File: src/rtl/alu_cmd_sched.sv
// Command scheduler: queues parsed commands, launches the shift-add multiplier
// for supported ones, and returns products or error codes in command order.
module alu_cmd_sched #(
  parameter int unsigned DEPTH   = 4,
  parameter int unsigned TIMEOUT = 64
) (
  input  logic        clk,
  input  logic        rst,
  input  logic        cmd_valid,
  output logic        cmd_ready,
  input  logic [3:0]  cmd_dtype,
  input  logic [4:0]  cmd_op,
  input  logic [15:0] cmd_src1,
  input  logic [15:0] cmd_src2,
  output logic        mul_start,
  output logic [3:0]  mul_dtype,
  output logic [4:0]  mul_op,
  output logic [15:0] mul_src1,
  output logic [15:0] mul_src2,
  input  logic        mul_done,
  input  logic [31:0] mul_res,
  output logic        res_valid,
  input  logic        res_ready,
  output logic [31:0] res_data,
  output logic        res_err,
  output logic        busy
);

  localparam int unsigned AW = (DEPTH > 1) ? $clog2(DEPTH) : 1;
  localparam int unsigned CW = $clog2(DEPTH + 1);
  localparam int unsigned TW = (TIMEOUT > 1) ? $clog2(TIMEOUT) : 1;
  localparam logic [3:0]  SUP_DTYPE = 4'h2;
  localparam logic [4:0]  SUP_OP    = 5'h03;
  localparam logic [31:0] TIMEOUT_CODE = 32'hFFFF_FFFF;

  typedef struct packed {
    logic [3:0]  dtype;
    logic [4:0]  op;
    logic [15:0] src1;
    logic [15:0] src2;
  } cmd_t;

  typedef enum logic [1:0] {
    S_IDLE,
    S_ISSUE,
    S_WAIT,
    S_HOLD
  } state_t;

  cmd_t          mem [DEPTH];
  cmd_t          cmd_in;
  cmd_t          head;
  logic [AW-1:0] wr_ptr;
  logic [AW-1:0] rd_ptr;
  logic [CW-1:0] count;
  logic [CW-1:0] count_d;
  logic [TW-1:0] timer;
  logic [TW-1:0] timer_d;
  state_t        state;
  state_t        state_d;
  logic          push;
  logic          pop;
  logic          supported;
  logic [31:0]   res_data_d;
  logic          res_err_d;

  assign cmd_in    = {cmd_dtype, cmd_op, cmd_src1, cmd_src2};
  assign head      = mem[rd_ptr];
  assign push      = cmd_valid && cmd_ready;
  assign supported = (head.dtype == SUP_DTYPE) && (head.op == SUP_OP);

  // Command storage; reset only clears the pointers, stale entries are unreachable
  always_ff @(posedge clk) begin
    if (push) begin
      mem[wr_ptr] <= cmd_in;
    end
  end

  // Occupancy after this cycle's push/pop
  always_comb begin
    count_d = count;
    if (push && !pop) begin
      count_d = count + CW'(1);
    end else if (pop && !push) begin
      count_d = count - CW'(1);
    end
  end

  // State register
  always_ff @(posedge clk) begin
    if (rst) begin
      state <= S_IDLE;
    end else begin
      state <= state_d;
    end
  end

  // Next state, pop strobe, timer and result selection
  always_comb begin
    state_d    = state;
    pop        = 1'b0;
    timer_d    = timer;
    res_data_d = res_data;
    res_err_d  = res_err;
    case (state)
      S_IDLE: begin
        if (count != '0) begin
          pop = 1'b1;
          if (supported) begin
            state_d = S_ISSUE;
          end else begin
            res_data_d = '0;
            res_err_d  = 1'b1;
            state_d    = S_HOLD;
          end
        end
      end
      S_ISSUE: begin
        timer_d = '0;
        state_d = S_WAIT;
      end
      S_WAIT: begin
        // A completion on the last allowed cycle still counts as success
        if (mul_done) begin
          res_data_d = mul_res;
          res_err_d  = 1'b0;
          state_d    = S_HOLD;
        end else if (timer == TW'(TIMEOUT - 1)) begin
          res_data_d = TIMEOUT_CODE;
          res_err_d  = 1'b1;
          state_d    = S_HOLD;
        end else begin
          timer_d = timer + TW'(1);
        end
      end
      S_HOLD: begin
        if (res_ready) begin
          state_d = S_IDLE;
        end
      end
      default: state_d = S_IDLE;
    endcase
  end

  // Pointers, counters and all registered outputs
  always_ff @(posedge clk) begin
    if (rst) begin
      wr_ptr    <= '0;
      rd_ptr    <= '0;
      count     <= '0;
      timer     <= '0;
      cmd_ready <= 1'b1;
      busy      <= 1'b0;
      mul_start <= 1'b0;
      res_valid <= 1'b0;
      res_data  <= '0;
      res_err   <= 1'b0;
      mul_dtype <= '0;
      mul_op    <= '0;
      mul_src1  <= '0;
      mul_src2  <= '0;
    end else begin
      if (push) begin
        wr_ptr <= wr_ptr + AW'(1);
      end
      if (pop) begin
        rd_ptr    <= rd_ptr + AW'(1);
        mul_dtype <= head.dtype;
        mul_op    <= head.op;
        mul_src1  <= head.src1;
        mul_src2  <= head.src2;
      end
      count     <= count_d;
      timer     <= timer_d;
      cmd_ready <= (count_d != CW'(DEPTH));
      busy      <= (state_d != S_IDLE) || (count_d != '0);
      mul_start <= (state_d == S_ISSUE);
      res_valid <= (state_d == S_HOLD);
      res_data  <= res_data_d;
      res_err   <= res_err_d;
    end
  end

endmodule

File: config.mk
export PLATFORM = asap7
export DESIGN_NAME = alu_cmd_sched
export DESIGN_NICKNAME = d
export VERILOG_FILES = /design/src/rtl/alu_cmd_sched.sv
export SDC_FILE = /design/constraint.sdc
export NUM_CORES = 1
export LEC_CHECK = 0
export BUFFER_PORTS_ARGS = -buffer_cell BUFx2_ASAP7_75t_R
export CORE_ASPECT_RATIO = 0.7
export CORE_MARGIN = 1.2
export CORE_UTILIZATION = 34
export CORNER = BC
export CTS_CLUSTER_DIAMETER = 10
export DETAILED_ROUTE_END_ITERATION = 10
export REMOVE_ABC_BUFFERS = 1
export SLEW_MARGIN = 25
export SYNTH_ARGS = -nofsm -noshare
export SYNTH_HDL_FRONTEND = slang
export SYNTH_SLANG_ARGS = --single-unit
File: constraint.sdc
# times in ps, capacitances in fF
create_clock -name clk -period 360 [get_ports clk]
set_clock_uncertainty 20 [all_clocks]
set_input_delay 72 -clock clk [delete_from_list [all_inputs] [get_ports clk]]
set_output_delay 72 -clock clk [all_outputs]
set_load 1 [all_outputs]
File: asap7_excerpts/config.mk
# Some lines of asap7/config.mk
# The design's config.mk overrides what is set with ?=.
export DONT_USE_CELLS          = *x1p*_ASAP7* *xp*_ASAP7*
export DONT_USE_CELLS          += SDF* ICG*
export PLACE_DENSITY ?= 0.60
export MIN_ROUTING_LAYER       ?= M2
export MIN_CLK_ROUTING_LAYER   ?= M4
export MAX_ROUTING_LAYER       ?= M7
File: asap7_excerpts/tech.lef
# Some lines of asap7/lef/asap7_tech_1x_201209.lef
LAYER M2
  TYPE ROUTING ;
  DIRECTION HORIZONTAL ;
  WIDTH 0.018 ;
  PITCH 0.045 0.036 ;
END M2
LAYER M3
  TYPE ROUTING ;
  DIRECTION VERTICAL ;
  PITCH 0.036 ;
  WIDTH 0.018 ;
END M3
LAYER M4
  TYPE ROUTING ;
  DIRECTION HORIZONTAL ;
  PITCH 0.048 ;
  WIDTH 0.024 ;
END M4
LAYER M5
  TYPE ROUTING ;
  DIRECTION VERTICAL ;
  PITCH 0.048 ;
  WIDTH 0.024 ;
END M5
LAYER M6
  TYPE ROUTING ;
  DIRECTION HORIZONTAL ;
  PITCH 0.064 ;
  WIDTH 0.032 ;
END M6
LAYER M7
  TYPE ROUTING ;
  DIRECTION VERTICAL ;
  PITCH 0.064 ;
  WIDTH 0.032 ;
  TYPE ROUTING ;
  DIRECTION VERTICAL ;
END M7
# Some lines of asap7/lef/asap7sc7p5t_28_R_1x_220121a.lef
SITE asap7sc7p5t
  CLASS CORE ;
  SIZE 0.054 BY 0.270 ;
END asap7sc7p5t
File: asap7_excerpts/setRC.tcl
# Some lines of asap7/setRC.tcl
# Resistance in kohm and capacitance in fF, per um of wire. Final timing uses extracted values instead.
set_layer_rc -layer M2 -resistance 4.62311E-02 -capacitance 1.84542E-01
set_layer_rc -layer M3 -resistance 3.63251E-02 -capacitance 1.53955E-01
set_layer_rc -layer M4 -resistance 2.03083E-02 -capacitance 1.89434E-01
set_layer_rc -layer M5 -resistance 1.93005E-02 -capacitance 1.71593E-01
set_layer_rc -layer M6 -resistance 1.18619E-02 -capacitance 1.76146E-01
set_layer_rc -layer M7 -resistance 1.25311E-02 -capacitance 1.47030E-01
set_wire_rc -signal -resistance 3.23151E-02 -capacitance 1.73323E-01
set_wire_rc -clock -resistance 5.13971E-02 -capacitance 1.44549E-01
File: asap7_excerpts/cells.lib
/* An excerpt, not the whole library; the values are those that the flow read. It holds, for a
   selection of cell families, the type with the most instances after synthesis of the first run.
   Some cells of the worst setup path after layout of the first run are included. Delay tables are
   given for some arcs of that path. Where several tables fit an arc's edges, the slowest sets its
   delay; tables that set no delay on this path are left out. All files have the units and
   conditions of the first. Other cells, attributes and tables are omitted. */
/* asap7/lib/NLDM/asap7sc7p5t_AO_RVT_FF_nldm_211120.lib.gz */
library (asap7sc7p5t_AO_RVT_FF_nldm_211120) {
  delay_model : table_lookup;
  capacitive_load_unit (1,ff);
  leakage_power_unit : "1pW";
  time_unit : "1ps";
  voltage_unit : "1V";
  nom_temperature : 0;
  nom_voltage : 0.77;
  operating_conditions (PVT_0P77V_0C) {
    process : 1;
    temperature : 0;
    voltage : 0.77;
  }
  lu_table_template (delay_template_7x7_x1) {
    variable_1 : input_net_transition;
    variable_2 : total_output_net_capacitance;
  }
  cell (AO21x1_ASAP7_75t_R) {
    area : 0.08748;
    leakage_power () {
      value : 82.0151;
    }
    pin (Y) {
      direction : output;
      function : "(A1 * A2) + (B)";
    }
    pin (A1) {
      direction : input;
      capacitance : 0.620008;
    }
    pin (A2) {
      direction : input;
      capacitance : 0.634173;
    }
    pin (B) {
      direction : input;
      capacitance : 0.634463;
    }
  }
  cell (AO21x2_ASAP7_75t_R) {
    area : 0.10206;
    pin (Y) {
      direction : output;
      function : "(A1 * A2) + (B)";
      timing () {
        related_pin : "B";
        timing_sense : positive_unate;
        timing_type : combinational;
        when : "(!A1 * A2)";
        cell_fall (delay_template_7x7_x1) {
          index_1 ("5, 10, 20, 40, 80, 160, 320");
          index_2 ("1.44, 2.88, 5.76, 11.52, 23.04, 46.08, 92.16");
          values ( \
            "18.1785, 20.662, 24.7912, 32.0245, 45.6313, 72.3767, 125.708", \
            "19.3055, 21.7976, 25.9234, 33.1678, 46.769, 73.5159, 126.852", \
            "21.5549, 24.0298, 28.1465, 35.3374, 48.9402, 75.6825, 129.015", \
            "25.3365, 27.9075, 32.0717, 39.3803, 53.0092, 79.7705, 133.095", \
            "30.9682, 33.6506, 37.9979, 45.4387, 59.1884, 86.004, 139.345", \
            "39.6962, 42.5885, 47.068, 54.7201, 68.611, 95.5175, 148.943", \
            "52.7352, 55.9266, 61.0743, 69.0658, 83.0827, 109.917, 163.409" \
          );
        }
      }
    }
    pin (A1) {
      direction : input;
      capacitance : 0.619635;
    }
    pin (A2) {
      direction : input;
      capacitance : 0.635558;
    }
    pin (B) {
      direction : input;
      capacitance : 0.635811;
    }
  }
}
/* asap7/lib/NLDM/asap7sc7p5t_INVBUF_RVT_FF_nldm_220122.lib.gz */
library (asap7sc7p5t_INVBUF_RVT_FF_nldm_211120) {
  lu_table_template (delay_template_7x7_x1) {
    variable_1 : input_net_transition;
    variable_2 : total_output_net_capacitance;
  }
  cell (BUFx3_ASAP7_75t_R) {
    area : 0.08748;
    pin (Y) {
      direction : output;
      function : "A";
      timing () {
        related_pin : "A";
        timing_sense : positive_unate;
        timing_type : combinational;
        cell_rise (delay_template_7x7_x1) {
          index_1 ("5, 10, 20, 40, 80, 160, 320");
          index_2 ("1.44, 2.88, 5.76, 11.52, 23.04, 46.08, 92.16");
          values ( \
            "11.5991, 13.2707, 16.1685, 21.4832, 31.7658, 52.1587, 92.8633", \
            "13.1278, 14.7776, 17.6644, 22.9715, 33.2555, 53.6453, 94.3518", \
            "15.8255, 17.495, 20.3944, 25.6585, 35.9459, 56.3511, 97.0527", \
            "19.397, 21.1285, 24.0605, 29.4169, 39.6587, 60.0748, 100.767", \
            "24.01, 25.8579, 28.8689, 34.2457, 44.549, 64.9698, 105.804", \
            "29.7434, 31.8028, 35.0564, 40.4207, 50.6544, 71.1613, 111.883", \
            "36.184, 38.5544, 42.1955, 48.0169, 58.3653, 78.6883, 119.356" \
          );
        }
      }
    }
    pin (A) {
      direction : input;
      capacitance : 0.693513;
    }
  }
  cell (INVx1_ASAP7_75t_R) {
    area : 0.04374;
    leakage_power () {
      value : 32.6162;
    }
    pin (Y) {
      direction : output;
      function : "!A";
    }
    pin (A) {
      direction : input;
      capacitance : 0.683716;
    }
  }
}
/* asap7/lib/NLDM/asap7sc7p5t_OA_RVT_FF_nldm_211120.lib.gz */
library (asap7sc7p5t_OA_RVT_FF_nldm_211120) {
  cell (OA211x2_ASAP7_75t_R) {
    area : 0.11664;
    leakage_power () {
      value : 109.87;
    }
    pin (Y) {
      direction : output;
      function : "(A1 * B * C) + (A2 * B * C)";
    }
    pin (A1) {
      direction : input;
      capacitance : 0.541166;
    }
    pin (A2) {
      direction : input;
      capacitance : 0.570419;
    }
    pin (B) {
      direction : input;
      capacitance : 0.437017;
    }
    pin (C) {
      direction : input;
      capacitance : 0.447261;
    }
  }
}
/* asap7/lib/NLDM/asap7sc7p5t_SIMPLE_RVT_FF_nldm_211120.lib.gz */
library (asap7sc7p5t_SIMPLE_RVT_FF_nldm_250407) {
  cell (NOR2x1_ASAP7_75t_R) {
    area : 0.08748;
    cell_leakage_power : 45.8729;
    leakage_power () {
      value : 45.8729;
    }
    pin (Y) {
      direction : output;
      function : "(!A * !B)";
    }
    pin (A) {
      direction : input;
      capacitance : 1.08944;
    }
    pin (B) {
      direction : input;
      capacitance : 1.10419;
    }
  }
}
/* asap7/lib/NLDM/asap7sc7p5t_SEQ_RVT_FF_nldm_220123.lib */
library (asap7sc7p5t_SEQ_RVT_FF_nldm_220123) {
  lu_table_template (delay_template_7x7) {
    variable_1 : input_net_transition;
    variable_2 : total_output_net_capacitance;
  }
  cell (DFFHQNx1_ASAP7_75t_R) {
    area : 0.2916;
    leakage_power () {
      value : 150.698;
    }
    pin (QN) {
      direction : output;
      function : "IQN";
    }
    pin (CLK) {
      direction : input;
      capacitance : 0.52201;
    }
    pin (D) {
      direction : input;
      capacitance : 0.62135;
    }
    ff (IQN,IQNN) {
      clocked_on : "CLK";
      next_state : "!D";
    }
  }
  cell (DFFHQNx3_ASAP7_75t_R) {
    area : 0.32076;
    pin (QN) {
      direction : output;
      function : "IQN";
      timing () {
        related_pin : "CLK";
        timing_sense : non_unate;
        timing_type : rising_edge;
        cell_rise (delay_template_7x7) {
          index_1 ("5, 10, 20, 40, 80, 160, 320");
          index_2 ("1.44, 2.88, 5.76, 11.52, 23.04, 46.08, 92.16");
          values ( \
            "44.1348, 47.2418, 52.2854, 60.41, 73.3126, 95.5614, 136.996", \
            "45.6981, 48.812, 53.8605, 61.963, 74.8515, 97.1546, 138.587", \
            "48.297, 51.4006, 56.4425, 64.5615, 77.4797, 99.7151, 141.156", \
            "52.0633, 55.1694, 60.2132, 68.3348, 81.2497, 103.45, 144.925", \
            "56.9326, 60.0251, 65.0659, 73.1873, 86.1056, 108.361, 149.805", \
            "63.3255, 66.4293, 71.4684, 79.5811, 92.4987, 114.701, 156.457", \
            "71.0128, 74.1469, 79.179, 87.4277, 100.221, 122.43, 163.876" \
          );
        }
      }
    }
    pin (CLK) {
      direction : input;
      capacitance : 0.522174;
    }
    pin (D) {
      direction : input;
      capacitance : 0.621641;
    }
    ff (IQN,IQNN) {
      clocked_on : "CLK";
      next_state : "!D";
    }
  }
}
* The excerpt's cells in the synthesized netlist of the first run
** Cells by type
- DFFHQNx1 :: number 259, total area 75.524 um^2
- NOR2x1 :: number 207, total area 18.108 um^2
- INVx1 :: number 173, total area 7.567 um^2
- AO21x1 :: number 172, total area 15.047 um^2
- OA211x2 :: number 154, total area 17.963 um^2
- AO21x2 :: number 30, total area 3.062 um^2
- BUFx3 :: number 1, total area 0.087 um^2
- types not in the excerpt (21) :: number 287, total area 25.442 um^2
- all cells :: number 1283, total area 162.800 um^2

* Cell delays on the worst setup path of the routed design of the first run
Extracted parasitics: loads include the wires, and delays are computed at the effective capacitance, not at the whole load.
** Start of the path
- Path type :: reg2reg
- Clock arrival at the launching flip-flop :: 62.7 ps
** Arcs
- DFFHQNx3 :: arc CLK->QN, edges rise->rise, wire delay to the input 0.0 ps, slew at the input 12.5 ps, load 20.97 fF, arc delay 71.7 ps, arrival at the output 134.4 ps
- BUFx3 :: arc A->Y, edges rise->rise, wire delay to the input 0.8 ps, slew at the input 61.5 ps, load 13.52 fF, arc delay 33.2 ps, arrival at the output 168.4 ps
- NAND2x1 :: arc B->Y, edges rise->fall, wire delay to the input 0.8 ps, slew at the input 32.2 ps, load 0.60 fF, arc delay 7.9 ps, arrival at the output 177.0 ps
- OA211x2 :: arc B->Y, edges fall->fall, wire delay to the input 0.0 ps, slew at the input 10.4 ps, load 0.68 fF, arc delay 25.8 ps, arrival at the output 202.9 ps
- AO21x1 :: arc B->Y, edges fall->fall, wire delay to the input 0.0 ps, slew at the input 9.3 ps, load 1.54 fF, arc delay 18.3 ps, arrival at the output 221.2 ps
- OR4x1 :: arc A->Y, edges fall->fall, wire delay to the input 0.2 ps, slew at the input 11.5 ps, load 1.85 fF, arc delay 27.2 ps, arrival at the output 248.6 ps
- OA22x2 :: arc B1->Y, edges fall->fall, wire delay to the input 0.3 ps, slew at the input 16.2 ps, load 20.32 fF, arc delay 40.9 ps, arrival at the output 289.8 ps
- OA211x2 :: arc B->Y, edges fall->fall, wire delay to the input 8.6 ps, slew at the input 66.6 ps, load 0.68 fF, arc delay 43.3 ps, arrival at the output 341.7 ps
- AO21x2 :: arc B->Y, edges fall->fall, wire delay to the input 0.1 ps, slew at the input 12.3 ps, load 0.68 fF, arc delay 18.5 ps, arrival at the output 360.2 ps
** At the end point
- Arrival :: 360.3 ps
- Required time :: 397.7 ps
- Path slack :: 37.5 ps

==> flow_summary.ini, run 1 <==
[run_status]
outcome = finished, final reports clean

[global_routing]
gr-max-usage-layer = M2
grt_first_pass_wirelength_um = 5130
grt_overflow = 0
grt_pass1_vias = 9878
grt_util_m4_pct = 1.53
use_m2_pct = 16.7
grt_max_degree = 90
m3_usage_pct = 12.1
grtUsageTotal_pct = 6.57

[floorplanning]
io_pins = 156
die_y_um = 20.7
die_w_um = 28.6
start_util_pct = 34.5
core_area_um2 = 472
dieArea_um2 = 591
row_count = 67

[pwr]
p_leak_nw = 111
vdd_drop_max_uv = 5560
p_int_mw = 3.05
powerDensity_nw_per_um2 = 24500
share_comb_of_total_power_pct = 35.5
switching_power_mw = 1.38
pwr-share-seq_pct = 45.8
finalPower_mw = 4.43
clkPwrFrac_pct = 18.7
switching_share_pct = 31.2

[detailed_routing]
via_count = 10800
finalWirelength_um = 3340
dr_wl_m4_um = 206
dr.pass1.iters = 5
drtIter0Drc = 244
vias_per_cell = 6.91
m3_wirelength_um = 1450
drc_errors = 0
antenna_left = 0
wl_per_cell_um = 2.13
wirelength_m2_um = 1520

[clock_network]
ctsRootBufferMaster = BUFx8
clk_latency_ps = 67
cts_buffers = 15
cts_buffer_depth = 3
clock_sinks = 259
cts_tree = done
cts_setup_buffers = 0
cts.clk_slew.worst_paths_ps = 15
h-tree-depth = 1

[setup_path]
cp_data_required_time_ps = 398
r2r_cells = 8
endpoint_kind = flop
reg2reg_setup_slack_ps = 37
reg2reg_to = res_data[26]
crit_chain = BUFx3, NAND2x1, OA211x2, AO21x1, OR4x1, OA22x2, OA211x2, AO21x2
crit_path_start_kind = flop
worst-setup-path-type = reg -> reg
crit_top_cell = OA211x2
arrival_ps = 360
max_stage_delay_ps = 72
critPathSlowestCell = DFFHQNx3
critical_path.max_fanout = 32

[synthesis]
synth-seq-area-share_pct = 46.4
synth.avg_cell_area_um2 = 0.127
synth_top_cell_area_share_pct = 46.4
netlist_area_um2 = 163
synth_cell_type_count = 28
synth_area_leaders = DFFHQNx1, NOR2x1, OA211x2
synth-seq-cells = 259
yosysTopAreaCell = DFFHQNx1
yosys_warnings = 1
syn_inst = 1283

[layout]
multi_input_area_um2 = 72.4
stdcell_count = 1568
diodes = 0
seqCellArea_um2 = 75.6
final_core_util_pct = 38.4
fillCellCount = 2321
drive_gt1_share_pct = 30.8
syn_to_final_growth_pct = 11.2
fin_area_um2 = 181
fin_nets = 1470

[place]
dp_cells = 1538
place_ws_ps = 38.2
place_area_um2 = 175
portBuffers = 155
place.gp.congestion = 0.545
dp.final_hpwl_um = 2210

[sta]
hold_viol_final = 0
maxSlewViolCount = 0
slew_headroom_pct = 57.2
min_period_ps = 323
fin_crit_sh_pct = 89.6
hold_slack_ps = 2.47
finalSetupViolations = 0
rsz0062_at_grt = no
setup_slack_ps = 37.5
worstMarginPinSlew_ps = 137
max_freq_mhz = 3100
tns_ps = 0

[hold_path]
min_from = cmd_src2[3]
min_to = mem[1][3]
hold_depth = 2
min_path_type = in -> reg

[run]
max-cap-violations = 0
-- cells in the final DEF (no fill, tap or decap), types with 16 or more instances in the layout --
cell | Yosys | routed
INVx1 | 173 | 173
BUFx2 | 87 | 161
OR3x1 | 45 | 45
DFFHQNx1 | 259 | 258
BUFx3 | 1 | 16
AO21x2 | 30 | 30
OA211x2 | 154 | 154
AO21x1 | 172 | 172
NOR2x1 | 207 | 207
NAND2x1 | 87 | 87
-- routing by layer --
| layer | part of all wire [%] | vias up |
|---|---|---|
| M1 | - | 4414 |
| M2 | 46 | 5835 |
| M3 | 43 | 435 |
| M4 | 6.2 | 150 |
| M5 | 4.7 | 0 |
| M6 | 0 | 0 |
| M7 | 0 | - |
-- worst max-delay path by stage --
stage,endpoint,cells after the start
after global placement,res_data[22],8
after detailed placement,res_data[3],8
after CTS,res_data[26],8
after global routing,res_data[26],8
final,res_data[26],8
after floorplan,res_data[10],6
-- power groups by stage --
stage               Sequential [mW]  Combinational (mW)  Clock (mW)
floorplan                      2.15                1.36           0
global route                   2.05                1.66       0.871
global placement               2.07                1.57           0
detailed placement             2.07                1.58           0
finish                         2.03                1.57       0.828
CTS                            2.03                1.58       0.842
-- repair_timing --
item                      in CTS  in global routing
gates resized for setup        0                  0
hold buffers                   0                  4
hold endpoints to repair       0                  8
-- layout make-up --
class                   count  area share, %
clock inverters             4          0.217
inverters                 174           4.21
repair buffers            185           8.08
well taps                 168           2.71
multi-input cells         757           40.0
clock buffers              21           3.06
flip-flops and latches    259           41.7
-- critical path, delay by kind of cell (launching register included) --
kind	cells	cell delay [ps]
AO/OA/AOI/OAI	5	147
flip-flops	1	72
AND/OR/NAND/NOR	2	35
buffers and inverters	1	33
-- kinds of logic (layout without fill, tap and decap cells) --
group / after synthesis / in the layout / synth area share (%)
AND/OR/NAND/NOR: 377 / 377 / 20.4
AO/OA/AOI/OAI: 374 / 374 / 23.5
buffers and inverters: 267 / 384 / 9.15
flip-flops: 259 / 259 / 46.4
XOR/XNOR: 6 / 6 / 0.591
-- state kept, by name, indices dropped and copies added (netlist names), 2 cells and up, named ones only --
name and count:
rd_ptr 2, mul_src2 16, res_data 32, state 2, count 3, mul_src1 16
timer 6, mul_dtype 4, wr_ptr 2, mul_op 5, mem 164
-- cells in the mapped netlist, drive strengths merged --
library cell,n
XNOR2,5
NOR2,207
OA22,1
OAI22,1
OR3,45
XOR2,1
AO21,202
AND4,3
OA21,7
INV,174
NAND2,87
OR2,5
BUF,93
OR4,5
AOI21,4
AND3,11
OA211,154
AOI221,1
OAI21,4
DFFHQN,259
OR5,1
NAND3,1
AND2,12
(Power assumes the default switching activity.)
==> inputs of run 2 (changes only) <==
==> constraint.sdc (replaced) <==
# times in ps, capacitances in fF
create_clock -name clk -period 354 [get_ports clk]
set_clock_uncertainty 20 [all_clocks]
set_input_delay 70.8 -clock clk [delete_from_list [all_inputs] [get_ports clk]]
set_output_delay 70.8 -clock clk [all_outputs]
set_load 1 [all_outputs]
==> run 2 against run 1 <==
  * Combinational power hardly changed
  * Critical path depth stayed put
  * Wire length is 0.48% lower
  * Worst setup slack worse by 14 ps
  * Via count is 0.38% lower
  * Design area is 0.17% lower
  * Critical path type unchanged
  * Largest cell class unchanged
==> flow_summary.ini, run 2 (synthesized netlist as in run 1, its figures left out) <==
[run_status]
outcome = finished, final reports clean

[pwr]
switching_share_pct = 30.8
p_leak_nw = 110
switching_power_mw = 1.38
pwr-share-seq_pct = 45.6
vdd_drop_max_uv = 6530
share_comb_of_total_power_pct = 35.0
powerDensity_nw_per_um2 = 24800
p_int_mw = 3.10
clkPwrFrac_pct = 19.4

[global_routing]
grtUsageTotal_pct = 6.52
grt_max_degree = 65
grt_overflow = 0
grt_pass1_vias = 9655
grt_first_pass_wirelength_um = 5110

[detailed_routing]
dr.pass1.iters = 4
wl_per_cell_um = 2.12
finalWirelength_um = 3320
drtIter0Drc = 325
antenna_left = 0
drc_errors = 0
via_count = 10800
vias_per_cell = 6.91

[layout]
fin_area_um2 = 181
drive_gt1_share_pct = 30.5
final_common_cell = DFFHQNx1
largest_register_ffs = 164
diodes = 0
final_core_util_pct = 38.3
stdcell_count = 1563
top_regs = mem x164, res_data x32
most-common-layout-cells = DFFHQNx1, NOR2x1, INVx1
fin_nets = 1466
syn_to_final_growth_pct = 11.0
regMostFlops = mem

[place]
portBuffers = 155
dp.final_hpwl_um = 2210
dp_cells = 1539
place.gp.congestion = 0.534
place_area_um2 = 174

[setup_path]
worst-setup-path-type = reg -> reg
critPathSlowestCell = DFFHQNx1
arrival_ps = 368
reg2reg_setup_slack_ps = 24
critical_path.max_fanout = 32
crit_path_start_kind = flop
max_stage_delay_ps = 59
endpoint_kind = flop
reg2reg_to = res_data[22]
r2r_cells = 8
crit_chain = INVx2, BUFx3, OA211x2, NOR2x1, OR4x1, OA22x2, OA211x2, AO21x2
cp_data_required_time_ps = 392
crit_top_cell = OA211x2

[sta]
maxSlewViolCount = 0
finalSetupViolations = 0
min_period_ps = 330
slew_headroom_pct = 42.5
hold_slack_ps = 1.77
tns_ps = 0
worstMarginPinSlew_ps = 184
rsz0062_at_grt = no
hold_viol_final = 0
fin_crit_sh_pct = 93.3
max_freq_mhz = 3030

[clock_network]
cts_hold_buf = 0
cts_setup_buffers = 0
cts_resized = 0
cts_buffers = 15
clock_sinks = 259
cts_tree = done
clk_latency_ps = 65
cts.clk_slew.worst_paths_ps = 19
ctsRootBufferMaster = BUFx8
h-tree-depth = 1
cts_buffer_depth = 3

[hold_path]
hold_depth = 2
min_to = mem[2][32]
min_path_type = in -> reg
min_from = cmd_op[0]

[run]
max-cap-violations = 0

[floorplanning]
die_w_um = 28.6
die_y_um = 20.7
row_count = 67
dieArea_um2 = 591
io_pins = 156
core_area_um2 = 472
start_util_pct = 34.5
[run 2: changes by cell type in the layout (fill, tap and decap cells not counted), sizes merged]
cell,before,now
BUF,206,203
INV,178,175
CKINVDC,0,1
[run 2: critical path: cells and delay by family, from the launching register on]
kind                   cells  cell delay [ps]
DFF                        1               59
AOI/OAI and AO/OA          4              128
and+or+nand+nor            2               38
buffers and inverters      2               64
[run 2: worst max-delay path by stage]
stage,endpoint,from,cells after the start
after floorplan,res_data[10],flop,6
after global placement,res_data[9],flop,8
after detailed placement,res_data[22],flop,8
after CTS,res_data[22],flop,8
after global routing,res_data[22],flop,8
final,res_data[22],flop,8
[run 2: power by group through the flow]
stage	registers, mW	clock network (mW)	logic (mW)
after floorplan	2.18	0	1.39
after global placement	2.09	0	1.57
after detailed placement	2.09	0	1.57
after CTS	2.05	0.882	1.58
after global routing	2.07	0.911	1.66
final	2.05	0.870	1.57
[run 2: metal layers]
| metal | global-route usage, % | wire length, µm |
|---|---|---|
| M2 | 16.8 | 1520 |
| M3 | 11.5 | 1410 |
| M4 | 1.68 | 211 |
| M5 | 2.00 | 171 |
| M6 | 0 | 0 |
| M7 | 0 | 0 |
[run 2: through the flow]
stage	setup slack (ps)	total power [mW]
finish	23.6	4.49
global route	16.4	4.65
detailed placement	30.6	3.66
global placement	34.1	3.66
floorplan	-289	3.57
CTS	31.9	4.51
[run 2: area by class of cell]
class	count	area [µm²]
Sequential cell	259	75.6
Tap cell	168	4.90
Inverter	174	7.63
Clock inverter	2	0.394
Clock buffer	22	5.93
Fill cell	2338	291
Multi-Input combinational cell	757	72.4
Timing Repair Buffer	181	13.9
==> inputs of run 3 (changes only) <==
--- a/config.mk
+++ b/config.mk
@@ -12,6 +12,7 @@
 export CORNER = BC
 export CTS_CLUSTER_DIAMETER = 10
 export DETAILED_ROUTE_END_ITERATION = 10
+export MAX_ROUTING_LAYER = M5
 export REMOVE_ABC_BUFFERS = 1
 export SLEW_MARGIN = 25
 export SYNTH_ARGS = -nofsm -noshare
==> run 3 against run 2 <==
  * Sequential power about the same
  * Design area is 0.79% higher
  * Die area is the same
  * Critical path depth shrank 2
  * Hold slack got worse by 0.72 ps
  * Non-clock buffer count is 8 higher
  * Register-to-register slack about the same
  * Sequential share of layout area decreased by 0.33 points
  * Worst setup slack better by 0.77 ps
==> flow_summary.ini, run 3 (synthesized netlist as in run 1, its figures left out) <==
[hold_path]
min_path_type = in -> reg

[clock_network]
ctsRootBufferMaster = BUFx8
cts_tree = done
cts_buffers = 16
clock_sinks = 259
cts_buffer_depth = 3
cts.clk_slew.worst_paths_ps = 17
h-tree-depth = 1
clk_latency_ps = 66
cts_setup_buffers = 0

[setup_path]
critPathSlowestCell = DFFHQNx3
crit_path_start_kind = flop
cp_data_required_time_ps = 393
path_buf_inv = 0
worst-setup-path-type = reg -> reg
endpoint_kind = flop
critical_path.max_fanout = 38
arrival_ps = 368
max_stage_delay_ps = 84
crit_family = compound AO/OA/AOI/OAI gates
crit_chain = OA211x2, OR4x1, OR4x1, OA22x2, OA211x2, AO21x2

[floorplanning]
core_area_um2 = 472
dieArea_um2 = 591
row_count = 67
die_y_um = 20.7
start_util_pct = 34.5
io_pins = 156
die_w_um = 28.6

[sta]
max_freq_mhz = 3030
finalSetupViolations = 0
rsz0062_at_grt = no
hold_viol_final = 0
min_period_ps = 330
maxSlewViolCount = 0
slew_headroom_pct = 27.5
tns_ps = 0
worstMarginPinSlew_ps = 232
setup_slack_ps = 24.3
fin_crit_sh_pct = 93.1

[pwr]
powerDensity_nw_per_um2 = 25000
finalPower_mw = 4.55
vdd_drop_max_uv = 5780
p_int_mw = 3.14
clkPwrFrac_pct = 20.3
share_comb_of_total_power_pct = 34.6
switching_power_mw = 1.41
p_leak_nw = 111
pwr-share-seq_pct = 45.1
switching_share_pct = 31.0

[global_routing]
grt_overflow = 0
grtUsageTotal_pct = 8.45
grt_pass1_vias = 9791
grt_first_pass_wirelength_um = 5090
grt_max_degree = 68

[run_status]
outcome = finished, final reports clean

[detailed_routing]
antenna_left = 0
wl_per_cell_um = 2.10
dr.pass1.iters = 5
finalWirelength_um = 3310
vias_per_cell = 6.87
drc_errors = 0
drtIter0Drc = 253
via_count = 10800

[layout]
syn_to_final_growth_pct = 11.9
regMostFlops = mem
drive_gt1_share_pct = 31.1
top_regs = mem x164, res_data x32
final_core_util_pct = 38.6
fillCellCount = 2334
final_common_cell = DFFHQNx1
largest_register_ffs = 164
diodes = 0
fin_nets = 1475
most-common-layout-cells = DFFHQNx1, NOR2x1, INVx1

[place]
dp.final_hpwl_um = 2160
place_ws_ps = 32.9
place.gp.congestion = 0.565
portBuffers = 155

[run]
max-cap-violations = 0
## run 3: final cells by class
type	instances	area [µm²]	area share, %
Sequential cell	259	75.6	41.5
Multi-Input combinational cell	757	72.4	39.8
Inverter	174	7.63	4.19
Clock buffer	23	6.27	3.44
Clock inverter	4	0.656	0.360
Timing Repair Buffer	189	14.8	8.10
Tap cell	168	4.90	2.69
## run 3: worst paths after layout
check | from | endpoint | slack (ps) | cells past startpoint
worst max-delay path | flop | res_data[13] | 24 | 6
worst min-delay path | cmd_src1[7] | mem[2][23] | 1 | 2
worst max register to register | flop | res_data[13] | 24 | 6
worst min register to register | timer[5] | timer[5] | 16 | 1
## run 3: power groups by stage
stage / clock network, mW / logic, mW / registers (mW)
final: 0.921 / 1.58 / 2.05
after global routing: 0.965 / 1.67 / 2.07
after CTS: 0.932 / 1.58 / 2.05
after detailed placement: 0 / 1.57 / 2.09
after global placement: 0 / 1.57 / 2.09
after floorplan: 0 / 1.39 / 2.18
## run 3: through the flow
stage	hold WS [ps]	cells	area (µm²)
global placement	16.2	1536	174
CTS	0.491	1563	181
finish	1.06	1574	182
floorplan	14.8	1190	156
global route	0.00870	1574	182
detailed placement	16.3	1536	174
## run 3: what timing repair did
item / CTS / global route
hold endpoints to repair: 0 / 28
hold buffers: 0 / 11
gates resized for setup: 0 / 0
## run 3: worst register-to-register path, stage delays in order, from the launching register on
cell and delay, ps:
DFFHQNx3 84, OA211x2 51, OR4x1 27, OR4x1 31, OA22x2 42, OA211x2 51, AO21x2 19
## run 3: metal layers
layer	share of wire (%)	vias up	track usage (%)	wire length (µm)
M2	46	5753	16.6	1530
M7	0	-	-	0
M3	43	478	11.7	1410
M5	4.7	0	1.97	157
M4	6.4	154	1.57	211
M1	-	4425	-	-
M6	0	0	-	0
